$ cat config.mk
export PLATFORM = asap7
export DESIGN_NAME = scale_mux_arb
export DESIGN_NICKNAME = d
export VERILOG_FILES = /design/src/rtl/scale_mux_pkg.sv /design/src/rtl/scale_mux.sv /design/src/rtl/scale_mux_arb.sv
export SDC_FILE = /design/constraint.sdc
export NUM_CORES = 1
export LEC_CHECK = 0
export ABC_AREA = 1
export ABC_CLOCK_PERIOD_IN_PS = 380
export BUFFER_PORTS_ARGS = -buffer_cell BUFx3_ASAP7_75t_R
export CELL_PAD_IN_SITES_DETAIL_PLACEMENT = 0
export CELL_PAD_IN_SITES_GLOBAL_PLACEMENT = 1
export CORE_MARGIN = 1
export CORE_UTILIZATION = 40
export CORNER = BC
export DETAILED_ROUTE_END_ITERATION = 8
export HOLD_SLACK_MARGIN = 3.0
export PLACE_DENSITY = 0.8
export SLEW_MARGIN = 15
export SYNTH_ARGS = -nofsm -noshare
export SYNTH_HDL_FRONTEND = slang
export SYNTH_HIERARCHICAL = 1
export SYNTH_MINIMUM_KEEP_SIZE = 0
export SYNTH_SLANG_ARGS = --single-unit
$ cat constraint.sdc
# times in ps, capacitances in fF
create_clock -name clk -period 380 [get_ports clk]
set_input_delay 19 -clock clk [delete_from_list [all_inputs] [get_ports clk]]
set_output_delay 19 -clock clk [all_outputs]
set_load 2 [all_outputs]
$ cat src/rtl/scale_mux_pkg.sv
// Shared types and defaults for the scale_mux_arb block.
package scale_mux_pkg;

    localparam int unsigned DEFAULT_WIDTH = 8;

    typedef enum logic {
        SRC_B = 1'b0,
        SRC_A = 1'b1
    } src_e;

    typedef enum logic {
        EMPTY = 1'b0,
        FULL  = 1'b1
    } state_e;

endpackage

$ cat src/rtl/scale_mux.sv
// Two-way data selector: y_data follows a_data when sel_a is high, else b_data.
module scale_mux
    import scale_mux_pkg::*;
#(
    parameter int unsigned WIDTH = DEFAULT_WIDTH
) (
    input  logic             sel_a,
    input  logic [WIDTH-1:0] a_data,
    input  logic [WIDTH-1:0] b_data,
    output logic [WIDTH-1:0] y_data
);

    assign y_data = sel_a ? a_data : b_data;

endmodule

$ cat src/rtl/scale_mux_arb.sv
// Round-robin two-source arbiter feeding a one-entry registered output stage.
// Optional per-source saturating transfer counters: define SCALE_MUX_ARB_CNT_EN.
module scale_mux_arb
    import scale_mux_pkg::*;
#(
    parameter int unsigned WIDTH = DEFAULT_WIDTH
`ifdef SCALE_MUX_ARB_CNT_EN
    ,
    parameter int unsigned CNT_W = 16
`endif
) (
    input  logic             clk,
    input  logic             rst_,
    input  logic             a_valid,
    input  logic [WIDTH-1:0] a_data,
    output logic             a_ready,
    input  logic             b_valid,
    input  logic [WIDTH-1:0] b_data,
    output logic             b_ready,
    output logic             out_valid,
    output logic [WIDTH-1:0] out_data,
    output logic             out_src,
    input  logic             out_ready
`ifdef SCALE_MUX_ARB_CNT_EN
    ,
    output logic [CNT_W-1:0] cnt_a,
    output logic [CNT_W-1:0] cnt_b
`endif
);

    state_e           state_q;
    src_e             out_src_q;
    src_e             last_q;
    logic [WIDTH-1:0] out_data_q;

    logic             req;
    logic             load;
    logic             sel_a;
    logic             grant_a;
    src_e             grant_src;
    logic [WIDTH-1:0] mux_y;

    assign req = a_valid | b_valid;

    // Gating with rst_ keeps both readies low while reset is held.
    assign load = rst_ & req & ((state_q == EMPTY) | out_ready);

    // sel_a defaults to A when nobody requests; B wins only if it asks
    // and A is absent or A was served last.
    assign sel_a     = ~b_valid | (a_valid & (last_q == SRC_B));
    assign grant_a   = a_valid & sel_a;
    assign grant_src = grant_a ? SRC_A : SRC_B;

    assign a_ready = load & grant_a;
    assign b_ready = load & ~grant_a;

    scale_mux #(
        .WIDTH(WIDTH)
    ) u_mux (
        .sel_a (sel_a),
        .a_data(a_data),
        .b_data(b_data),
        .y_data(mux_y)
    );

    always_ff @(posedge clk or negedge rst_) begin
        if (!rst_) begin
            state_q    <= EMPTY;
            out_data_q <= '0;
            out_src_q  <= SRC_B;
            last_q     <= SRC_B;
        end else if (load) begin
            state_q    <= FULL;
            out_data_q <= mux_y;
            out_src_q  <= grant_src;
            last_q     <= grant_src;
        end else if (out_ready) begin
            state_q    <= EMPTY;
        end
    end

    assign out_valid = (state_q == FULL);
    assign out_data  = out_data_q;
    assign out_src   = out_src_q;

`ifdef SCALE_MUX_ARB_CNT_EN
    logic [CNT_W-1:0] cnt_a_q, cnt_a_d;
    logic [CNT_W-1:0] cnt_b_q, cnt_b_d;

    always_comb begin
        cnt_a_d = cnt_a_q;
        cnt_b_d = cnt_b_q;
        if (a_ready && (cnt_a_q != '1)) cnt_a_d = cnt_a_q + CNT_W'(1);
        if (b_ready && (cnt_b_q != '1)) cnt_b_d = cnt_b_q + CNT_W'(1);
    end

    always_ff @(posedge clk or negedge rst_) begin
        if (!rst_) begin
            cnt_a_q <= '0;
            cnt_b_q <= '0;
        end else begin
            cnt_a_q <= cnt_a_d;
            cnt_b_q <= cnt_b_d;
        end
    end

    assign cnt_a = cnt_a_q;
    assign cnt_b = cnt_b_q;
`endif

endmodule

Yosys cells after proc, flatten, opt, wreduce, memory -nomap -nowiden

Index checks and enable logic that the tools add are counted.

Register bits: 10
Input bits: 21
Word-level logic and storage cells: 21

Mux-type cells: 4
Bitwise gates (word level): 13
Reductions and logical operators: 1

Operators with widths:

| cell               | count |
|---|---|
| 2-to-1 mux 8 bit   | 1 |
| bitwise AND 1 bit  | 6 |
| NOT 1 bit          | 4 |
| 2-to-1 mux 1 bit   | 3 |
| bitwise OR 1 bit   | 3 |
| nonzero test 2 bit | 1 |

Logic depth before layout (Yosys ltp)

Gate-level depths: netlist (run 1).

Word-level depth: 6
Mapped depth: 8
Depth with buffers taken out: 7

By module

The synthesis (run 1) kept the hierarchy.

Modules (own cells, without submodules):

| module        | instances | cells each | area an instance (sq um) |
|---|---|---|---|
| scale_mux_arb | 1         | 62         | 8.034 |
| scale_mux     | 1         | 26         | 3.732 |

Worst setup path before layout (run 1)

Ideal clock, no wire load.

Path kind: register -> register
Start point: register, netlist name out_src
End point: register out_data_q[6], in the netlist out_data[6]
Library setup time: 15.2 ps
Arrival: 131.6 ps
Slack: 233.2 ps
Cell stages (with the launch flop): 8
Path buffers: 1
Clock period less this slack: 146.8 ps
Cell sequence: DFFASRHQNx1 > AO21x1 > BUFx12f > CKINVDCx16 > NAND2x2 > NAND2x2 > INVx1 > OAI21x1

RTL lines:

| what                 | RTL line            | source |
|---|---|---|
| end signal, assigned | scale_mux_arb.sv:74 | `out_data_q <= mux_y;` |
| end, declared        | scale_mux_arb.sv:34 | `logic [WIDTH-1:0] out_data_q;` |

==> results.toml, run 1 <==
[status]
status = "complete, no violations"

[floorplan]
die_x_um = 7.42
dieArea_um2 = 55.1
core_area_um2 = 27.4
rows = 19
die_h_um = 7.42
ios = 33
initial_core_util_pct = 42.9

[placement]
dpl.hpwl_um = 179
port_buffers = 32
gp_congestion = 0.466
placed_area_um2 = 15.8
post-place-ws_ps = 190

[sta]
fmax_mhz = 4960
setup_ws_ps = 178
period_share_pct = 53.1
finalSetupViolCount = 0
relSlewSlack_pct = 56.4
fin_setup_tns_ps = 0
hold_viol = 0
fin_skew_ps = 0.730
period_minus_slack_ps = 202
holdWs_ps = 8.00
worstMarginPinSlew_ps = 139
rsz0062_at_grt = "no"
slew_violations = 0

[pwr]
p_sw_mw = 0.0584
clkPwrFrac_pct = 17.0
irDropWorstVdd_v = 0.00281
p_int_mw = 0.0837
p_total_mw = 0.142
leakagePower_nw = 8.50
pwr-share-seq_pct = 32.2
p_sw_share_pct = 41.1
comb_power_share_pct = 50.8
powerDensity_nw_per_um2 = 8750

[critical_path]
start_kind = "flip-flop"
rr_startpoint = "out_src"
crit_slowest_cell = "AO21x1"
worst_r2r_endpoint = "out_data[6]"
endpoint_kind = "output port"
critical_path_class = "reg -> out"
cp_max_fo = 10
worst_r2r_path_depth = 6
slowest_delay_ps = 68
rrSetupSlack_ps = 188
path_cells = "AO21x1, NOR2x1, BUFx3"
worstPathRequired_ps = 361
crit_arrival_ps = 183

[final_layout]
area_growth_pct = 38.0
final_common_cell = "BUFx3"
design_area_um2 = 16.2
final_cell_mix = "BUFx3 (32), INVx1 (22), OAI21x1 (19)"
final_layout_size_suffix_gt1_share_pct = 44.0
antenna_cells = 0
nets = 157

[route]
drt_iter0_drc = 12
totalWireLength_um = 208
drc = 0
viasPerCell = 4.77
wl_m2_um = 70
wl_m4_um = 12
wl_per_cell_um = 1.21
first_pass_iters = 2
dr_total_vias = 821
wl_m3_um = 106
ant_nets = 0

[worst_hold_path]
worstHoldStart = "out_ready"
hold_class = "in -> reg"
whs_path_depth = 3
holdPathEnd = "out_valid"

[synth]
ys_seq_elements = 10
synth_xor_area_share_pct = 0
yosysTopAreaCellShare_pct = 32.2
ys_top_cells_by_area = "DFFASRHQNx1 (32%), NAND2x2 (21%), OAI21x1 (19%), INVx1 (8.2%), NAND2x1 (6.7%)"
syn_avg_cell_area_um2 = 0.134
syn_inst = 88
syn_area_um2 = 11.8
synth_area_leader_cell = "DFFASRHQNx1"
synth_comb_area_leader = "simple AND/OR/NAND/NOR gates"
seq_area_frac_synth_pct = 32.2
synthDistinctLibCells = 14
synthAdderAreaFrac_pct = 0
synth-compound-area-share_pct = 21.6
synthSimpleGateAreaFrac_pct = 30.5
yosysWarningCount = 33

[global_routing]
grt_max_degree = 11
grt_first_pass_wirelength_um = 360
grt_pass1_vias = 878
track_usage_pct = 5.12
grt_overflow = 0

[clock_tree]
htreeDepth = 1
cts_tree = "built"
clkTransAtPathRegs_ps = 14
cts.repair.resized = 0
clock_latency_ps = 28
cts_buffers = 3
cts.sinks = 10
clk_path_buf_depth = 2
clockRootBuffer = "BUFx2"

[run]
maxCapViolations = 0
## layout make-up
| cell class | instances | area [um^2] |
|---|---|---|
| Fill cell | 177 | 11.2 |
| Multi-Input combinational cell | 51 | 6.12 |
| Sequential cell | 10 | 3.79 |
| Timing Repair Buffer | 35 | 3.02 |
| Inverter | 25 | 1.55 |
| Tap cell | 38 | 1.11 |
| Tie cell | 10 | 0.437 |
| Clock buffer | 3 | 0.219 |
## metrics by stage
stage / util (%) / cells
floorplan: - / 97
global placement: 57.6 / 166
detailed placement: 57.6 / 166
CTS: 59.2 / 172
global route: 59.2 / 172
finish: 59.2 / 172
## worst max-delay path by stage
stage,to,slack [ps],from,cells after the start
2_1_floorplan,out_data[6],233,out_src,7
3_3_place_gp,out_data[1],193,out_src,6
3_5_place_dp,out_data[5],190,out_src,6
4_1_cts,b_ready,174,out_src,3
5_1_grt,b_ready,170,out_src,3
6_report,b_ready,178,out_src,3
## worst max-delay path, delay by kind of cell, from the launching register on
family                 cells  cell delay, ps
buffers and inverters      1              19
AOI/OAI and AO/OA          1              68
DFF                        1              48
and+or+nand+nor            1              18
## layer usage
layer | GRT usage [%] | share of wire [%] | vias up
M1 | - | - | 341
M2 | 9.92 | 34 | 418
M3 | 10.2 | 51 | 39
M4 | 1.38 | 5.8 | 23
M5 | 3.62 | 9.1 | 0
M6 | 0 | 0 | 0
M7 | 0 | 0 | -
## Yosys cell counts
cell,count
INVx4,1
CKINVDCx16,1
NOR2x1,2
NOR2x2,1
DFFASRHQNx1,10
TIEHIx1,1
INVx1,22
AOI21x1,2
INVx2,1
NAND2x1,9
AO21x1,1
NAND2x2,17
OAI21x1,19
BUFx12f,1
## power by group through the flow
stage	sequential, mW	clock, mW	combinational (mW)
final	0.0457	0.0242	0.0722
after global routing	0.0460	0.0255	0.0760
after CTS	0.0458	0.0245	0.0733
after detailed placement	0.0466	0	0.0725
after global placement	0.0465	0	0.0719
after floorplan	0.0463	0	0.0486
## sequential cells by signal, summed over array words and instances, names as in the netlist
| name | count |
|---|---|
| out_data | 8 |
| out_valid | 1 |
| out_src | 1 |
## what timing repair did
item,4_1_cts,5_1_grt
hold endpoints to repair,11,0
setup buffers,0,0
hold buffers,3,0
## cell families (layout without fill, tap and decap cells)
| family | after synthesis | count (layout) |
|---|---|---|
| flip-flops | 10 | 10 |
| AND/OR/NAND/NOR | 29 | 29 |
| AO/OA/AOI/OAI | 22 | 22 |
| buffers and inverters | 26 | 63 |
| other | 1 | 10 |
(Power assumes the default switching activity.)
==> run 2, diff against run 1 <==
--- a/config.mk
+++ b/config.mk
@@ -6,16 +6,16 @@
 export NUM_CORES = 1
 export LEC_CHECK = 0
 export ABC_AREA = 1
-export ABC_CLOCK_PERIOD_IN_PS = 380
+export ABC_CLOCK_PERIOD_IN_PS = 210
 export BUFFER_PORTS_ARGS = -buffer_cell BUFx3_ASAP7_75t_R
 export CELL_PAD_IN_SITES_DETAIL_PLACEMENT = 0
 export CELL_PAD_IN_SITES_GLOBAL_PLACEMENT = 1
 export CORE_MARGIN = 1
-export CORE_UTILIZATION = 40
+export CORE_UTILIZATION = 38
 export CORNER = BC
 export DETAILED_ROUTE_END_ITERATION = 8
 export HOLD_SLACK_MARGIN = 3.0
-export PLACE_DENSITY = 0.8
+export PLACE_DENSITY = 0.77
 export SLEW_MARGIN = 15
 export SYNTH_ARGS = -nofsm -noshare
 export SYNTH_HDL_FRONTEND = slang
==> constraint.sdc (replaced) <==
# times in ps, capacitances in fF
create_clock -name clk -period 210 [get_ports clk]
set_input_delay 10.5 -clock clk [delete_from_list [all_inputs] [get_ports clk]]
set_output_delay 10.5 -clock clk [all_outputs]
set_load 2 [all_outputs]
==> run 2 against run 1 <==
Power is 96% higher. Via count is 2.1% higher. Global-route usage about the same. Wire length decreased by 0.96%.
==> results.toml, run 2 (same netlist as run 1, synthesis figures left out) <==
[route]
ant_nets = 0
drc = 0
totalWireLength_um = 206
wl_m4_um = 15
first_pass_iters = 2
dr_total_vias = 838
wl_per_cell_um = 1.16
wl_m3_um = 108
wl_m2_um = 67
viasPerCell = 4.73
drt_iter0_drc = 10

[sta]
worstMarginPinSlew_ps = 82.4
relSlewSlack_pct = 74.2
setup_ws_ps = 31.1
rsz0062_at_grt = "no"
fmax_mhz = 5590
fin_setup_tns_ps = 0
hold_viol = 0
holdWs_ps = 3.91
fin_skew_ps = 1.47
slew_violations = 0
finalSetupViolCount = 0
period_minus_slack_ps = 179
period_share_pct = 85.2

[worst_hold_path]
whs_path_depth = 5
worstHoldStart = "b_data[2]"
hold_class = "in -> reg"
holdPathEnd = "out_data[2]"

[final_layout]
final_layout_size_suffix_gt1_share_pct = 45.3
antenna_cells = 0
area_growth_pct = 41.4
fillers = 192
seq_area_um2 = 3.79
largest_register_ffs = 8
final_cell_mix = "BUFx3 (33), INVx1 (22), OAI21x1 (19)"
multiInputGateArea_um2 = 6.12
final_common_cell = "BUFx3"
nets = 159
final_core_util_pct = 55.9

[pwr]
powerDensity_nw_per_um2 = 16800
irDropWorstVdd_v = 0.00792
leakagePower_nw = 8.78
p_total_mw = 0.279

[status]
status = "complete, no violations"

[floorplan]
core_area_um2 = 29.7
die_x_um = 7.56
dieArea_um2 = 57.2
ios = 33
die_h_um = 7.56
rows = 20
initial_core_util_pct = 39.6

[global_routing]
track_usage_pct = 5.11
grt_overflow = 0
grt_max_degree = 11
grt_first_pass_wirelength_um = 372
grt_pass1_vias = 904

[critical_path]
worstPathRequired_ps = 200
crit_family = "flip-flops"
critical_path_class = "reg -> out"
worst_r2r_path_depth = 7
cp_max_fo = 10
rrSetupSlack_ps = 47
crit_slowest_cell = "DFFASRHQNx1"
crit_arrival_ps = 168
path_cells = "OAI21x1, NOR2x1, BUFx3"
slowest_delay_ps = 53
cp-startpoint = "out_valid"
rr_startpoint = "out_src"
critPathBufInv = 1
endpoint_kind = "output port"
start_kind = "flip-flop"
worst_r2r_endpoint = "out_data[0]"

[clock_tree]
clk_path_buf_depth = 2
clkTransAtPathRegs_ps = 15
cts.sinks = 10
cts_setup_buffers = 0
clockRootBuffer = "BUFx2"
cts_buffers = 3
clock_latency_ps = 29
cts_tree = "built"
htreeDepth = 1

[placement]
gp_congestion = 0.457
post-place-ws_ps = 49.5
port_buffers = 32
dpl.hpwl_um = 173

[run]
maxCapViolations = 0
run 2: changes by cell type in the layout (fill, tap and decap cells not counted), sizes merged:
| cell | change |
|---|---|
| BUF | +3 |
run 2: repair_timing:
item,CTS,global route
endpoints found under the hold margin,11,0
hold buffers,4,0
resized for setup,0,0
run 2: area by class of cell:
class,instances,share of cell area (%)
clock buffers,4,2.37
inverters,25,9.29
multi-input cells,51,36.8
flip-flops and latches,10,22.8
well taps,40,7.01
tie cells,10,2.63
repair buffers,37,19.1
run 2: worst max path at each step:
stage | endpoint | cells after the start | slack [ps]
final | b_ready | 3 | 31
after global routing | b_ready | 3 | 26
after CTS | b_ready | 3 | 31
after detailed placement | out_data[7] | 7 | 49
after global placement | out_data[7] | 7 | 51
after floorplan | out_data[6] | 7 | 63
run 2: metrics by stage:
step | cell area [um^2] | std cells
global placement | 16.0 | 169
floorplan | 12.2 | 97
finish | 16.6 | 177
CTS | 16.6 | 177
detailed placement | 16.0 | 169
global route | 16.6 | 177
run 2: where the power goes:
group	total, mW	internal, mW	switching, mW
clock network	0.0666	0.0404	0.0261
registers	0.0826	0.0768	0.00581
logic	0.130	0.0545	0.0755
run 2: worst min-delay path: cells and delay by family:
family | cells | cell delay (ps)
AOI/OAI and AO/OA | 1 | 6
and+or+nand+nor | 2 | 13
buffers and inverters | 2 | 17
run 2: routing by layer:
metal	share of wire, %	global-route usage, %
M4	7.3	1.92
M7	0	0
M5	6.8	2.77
M3	52	10.6
M2	33	9.68
M6	0	0
==> run 3, diff against run 2 <==
--- a/config.mk
+++ b/config.mk
@@ -16,6 +16,7 @@
 export DETAILED_ROUTE_END_ITERATION = 8
 export HOLD_SLACK_MARGIN = 3.0
 export PLACE_DENSITY = 0.77
+export RECOVER_POWER = 50
 export SLEW_MARGIN = 15
 export SYNTH_ARGS = -nofsm -noshare
 export SYNTH_HDL_FRONTEND = slang
==> run 3 against run 2 <==
Power is 1.3% lower. First-iteration DRC count unchanged. Non-clock buffer count unchanged. Largest cell class unchanged.
==> results.toml, run 3 (same netlist as run 1, synthesis figures left out) <==
[sta]
holdWs_ps = 3.91
period_share_pct = 85.2
fin_skew_ps = 1.47
rsz0062_at_grt = "no"
fmax_mhz = 5590
period_minus_slack_ps = 179
slew_violations = 0
relSlewSlack_pct = 74.2
finalSetupViolCount = 0
worstMarginPinSlew_ps = 82.4
fin_setup_tns_ps = 0
hold_viol = 0

[route]
wl_per_cell_um = 1.16
totalWireLength_um = 206
viasPerCell = 4.73
first_pass_iters = 2
wl_m4_um = 15
wl_m3_um = 108
drt_iter0_drc = 10
dr_total_vias = 838
ant_nets = 0
wl_m2_um = 67
drc = 0

[worst_hold_path]
hold_class = "in -> reg"
whs_path_depth = 5

[pwr]
p_sw_share_pct = 38.9
powerDensity_nw_per_um2 = 16700
irDropWorstVdd_v = 0.00772
p_int_mw = 0.168
p_total_mw = 0.275
comb_power_share_pct = 45.9
p_sw_mw = 0.107
pwr-share-seq_pct = 30.0
clkPwrFrac_pct = 24.2
leakagePower_nw = 8.63

[final_layout]
nets = 159
final_common_cell = "BUFx3"
area_growth_pct = 40.5
antenna_cells = 0
final_layout_size_suffix_gt1_share_pct = 45.3
fin_cells = 177
largest_register_ffs = 8
final_cell_mix = "BUFx3 (26), INVx1 (22), OAI21x1 (19)"

[placement]
port_buffers = 32
place_inst = 169
dpl.hpwl_um = 173
gp_congestion = 0.457

[clock_tree]
cts_hold_buf = 4
cts_buffers = 3
clkTransAtPathRegs_ps = 15
cts.repair.resized = 0
htreeDepth = 1
cts_setup_buffers = 0
cts_tree = "built"
clockRootBuffer = "BUFx2"
clock_latency_ps = 29
clk_path_buf_depth = 2
cts.sinks = 10

[critical_path]
cp_max_fo = 10
start_kind = "flip-flop"
endpoint_kind = "output port"
crit_arrival_ps = 168
worstPathRequired_ps = 200
critical_path_class = "reg -> out"
worst_r2r_path_depth = 7

[floorplan]
core_area_um2 = 29.7
die_x_um = 7.56
ios = 33
dieArea_um2 = 57.2
initial_core_util_pct = 39.6
rows = 20
die_h_um = 7.56

[global_routing]
grt_pass1_vias = 904
grt_max_degree = 11
track_usage_pct = 5.11
grt_first_pass_wirelength_um = 372
grt_overflow = 0

[run]
maxCapViolations = 0

[status]
status = "complete, no violations"
==> run 3: worst paths after layout <==
path                          endpoint  startpoint  slack, ps
setup / recovery               b_ready   out_valid         31
hold / removal             out_data[2]   b_data[2]          4
setup reg to reg           out_data[0]     out_src         47
hold reg to reg                out_src     out_src         41
max in group asynchronous  out_data[7]        rst_        190
min in group asynchronous    out_valid        rst_          7
==> run 3: power groups by stage <==
stage	clock network (mW)	registers [mW]	logic [mW]
CTS	0.0674	0.0826	0.132
detailed placement	0	0.0842	0.130
global placement	0	0.0841	0.129
floorplan	0	0.0838	0.0880
global route	0.0690	0.0832	0.134
finish	0.0666	0.0826	0.126
==> run 3: layer usage <==
layer | track usage, % | share of wire (%) | vias to the layer above
M7 | 0 | 0 | -
M6 | 0 | 0 | 0
M5 | 2.77 | 6.8 | 0
M4 | 1.92 | 7.3 | 20
M3 | 10.6 | 52 | 41
M2 | 9.68 | 33 | 431
M1 | - | - | 346
==> run 3: final cells by class <==
class | count | area, um^2
fillers | 194 | 13.2
multi-input cells | 51 | 6.12
flip-flops and latches | 10 | 3.79
repair buffers | 37 | 3.08
inverters | 25 | 1.55
well taps | 40 | 1.17
tie cells | 10 | 0.437
clock buffers | 4 | 0.394
==> run 3: critical path: stages (launching register included) <==
cell and delay (ps):
DFFASRHQNx1 53, OAI21x1 46, NOR2x1 19, BUFx3 18
==> run 3: per-stage QoR <==
step           worst slack, ps  utilization [%]  cell area [um^2]
6_report                  31.1             55.6              16.5
5_1_grt                   26.1             55.6              16.5
2_1_floorplan             63.2                -              12.2
3_5_place_dp              49.5             53.6              16.0
3_3_place_gp              50.8             53.6              16.0
4_1_cts                   30.7             55.9              16.6
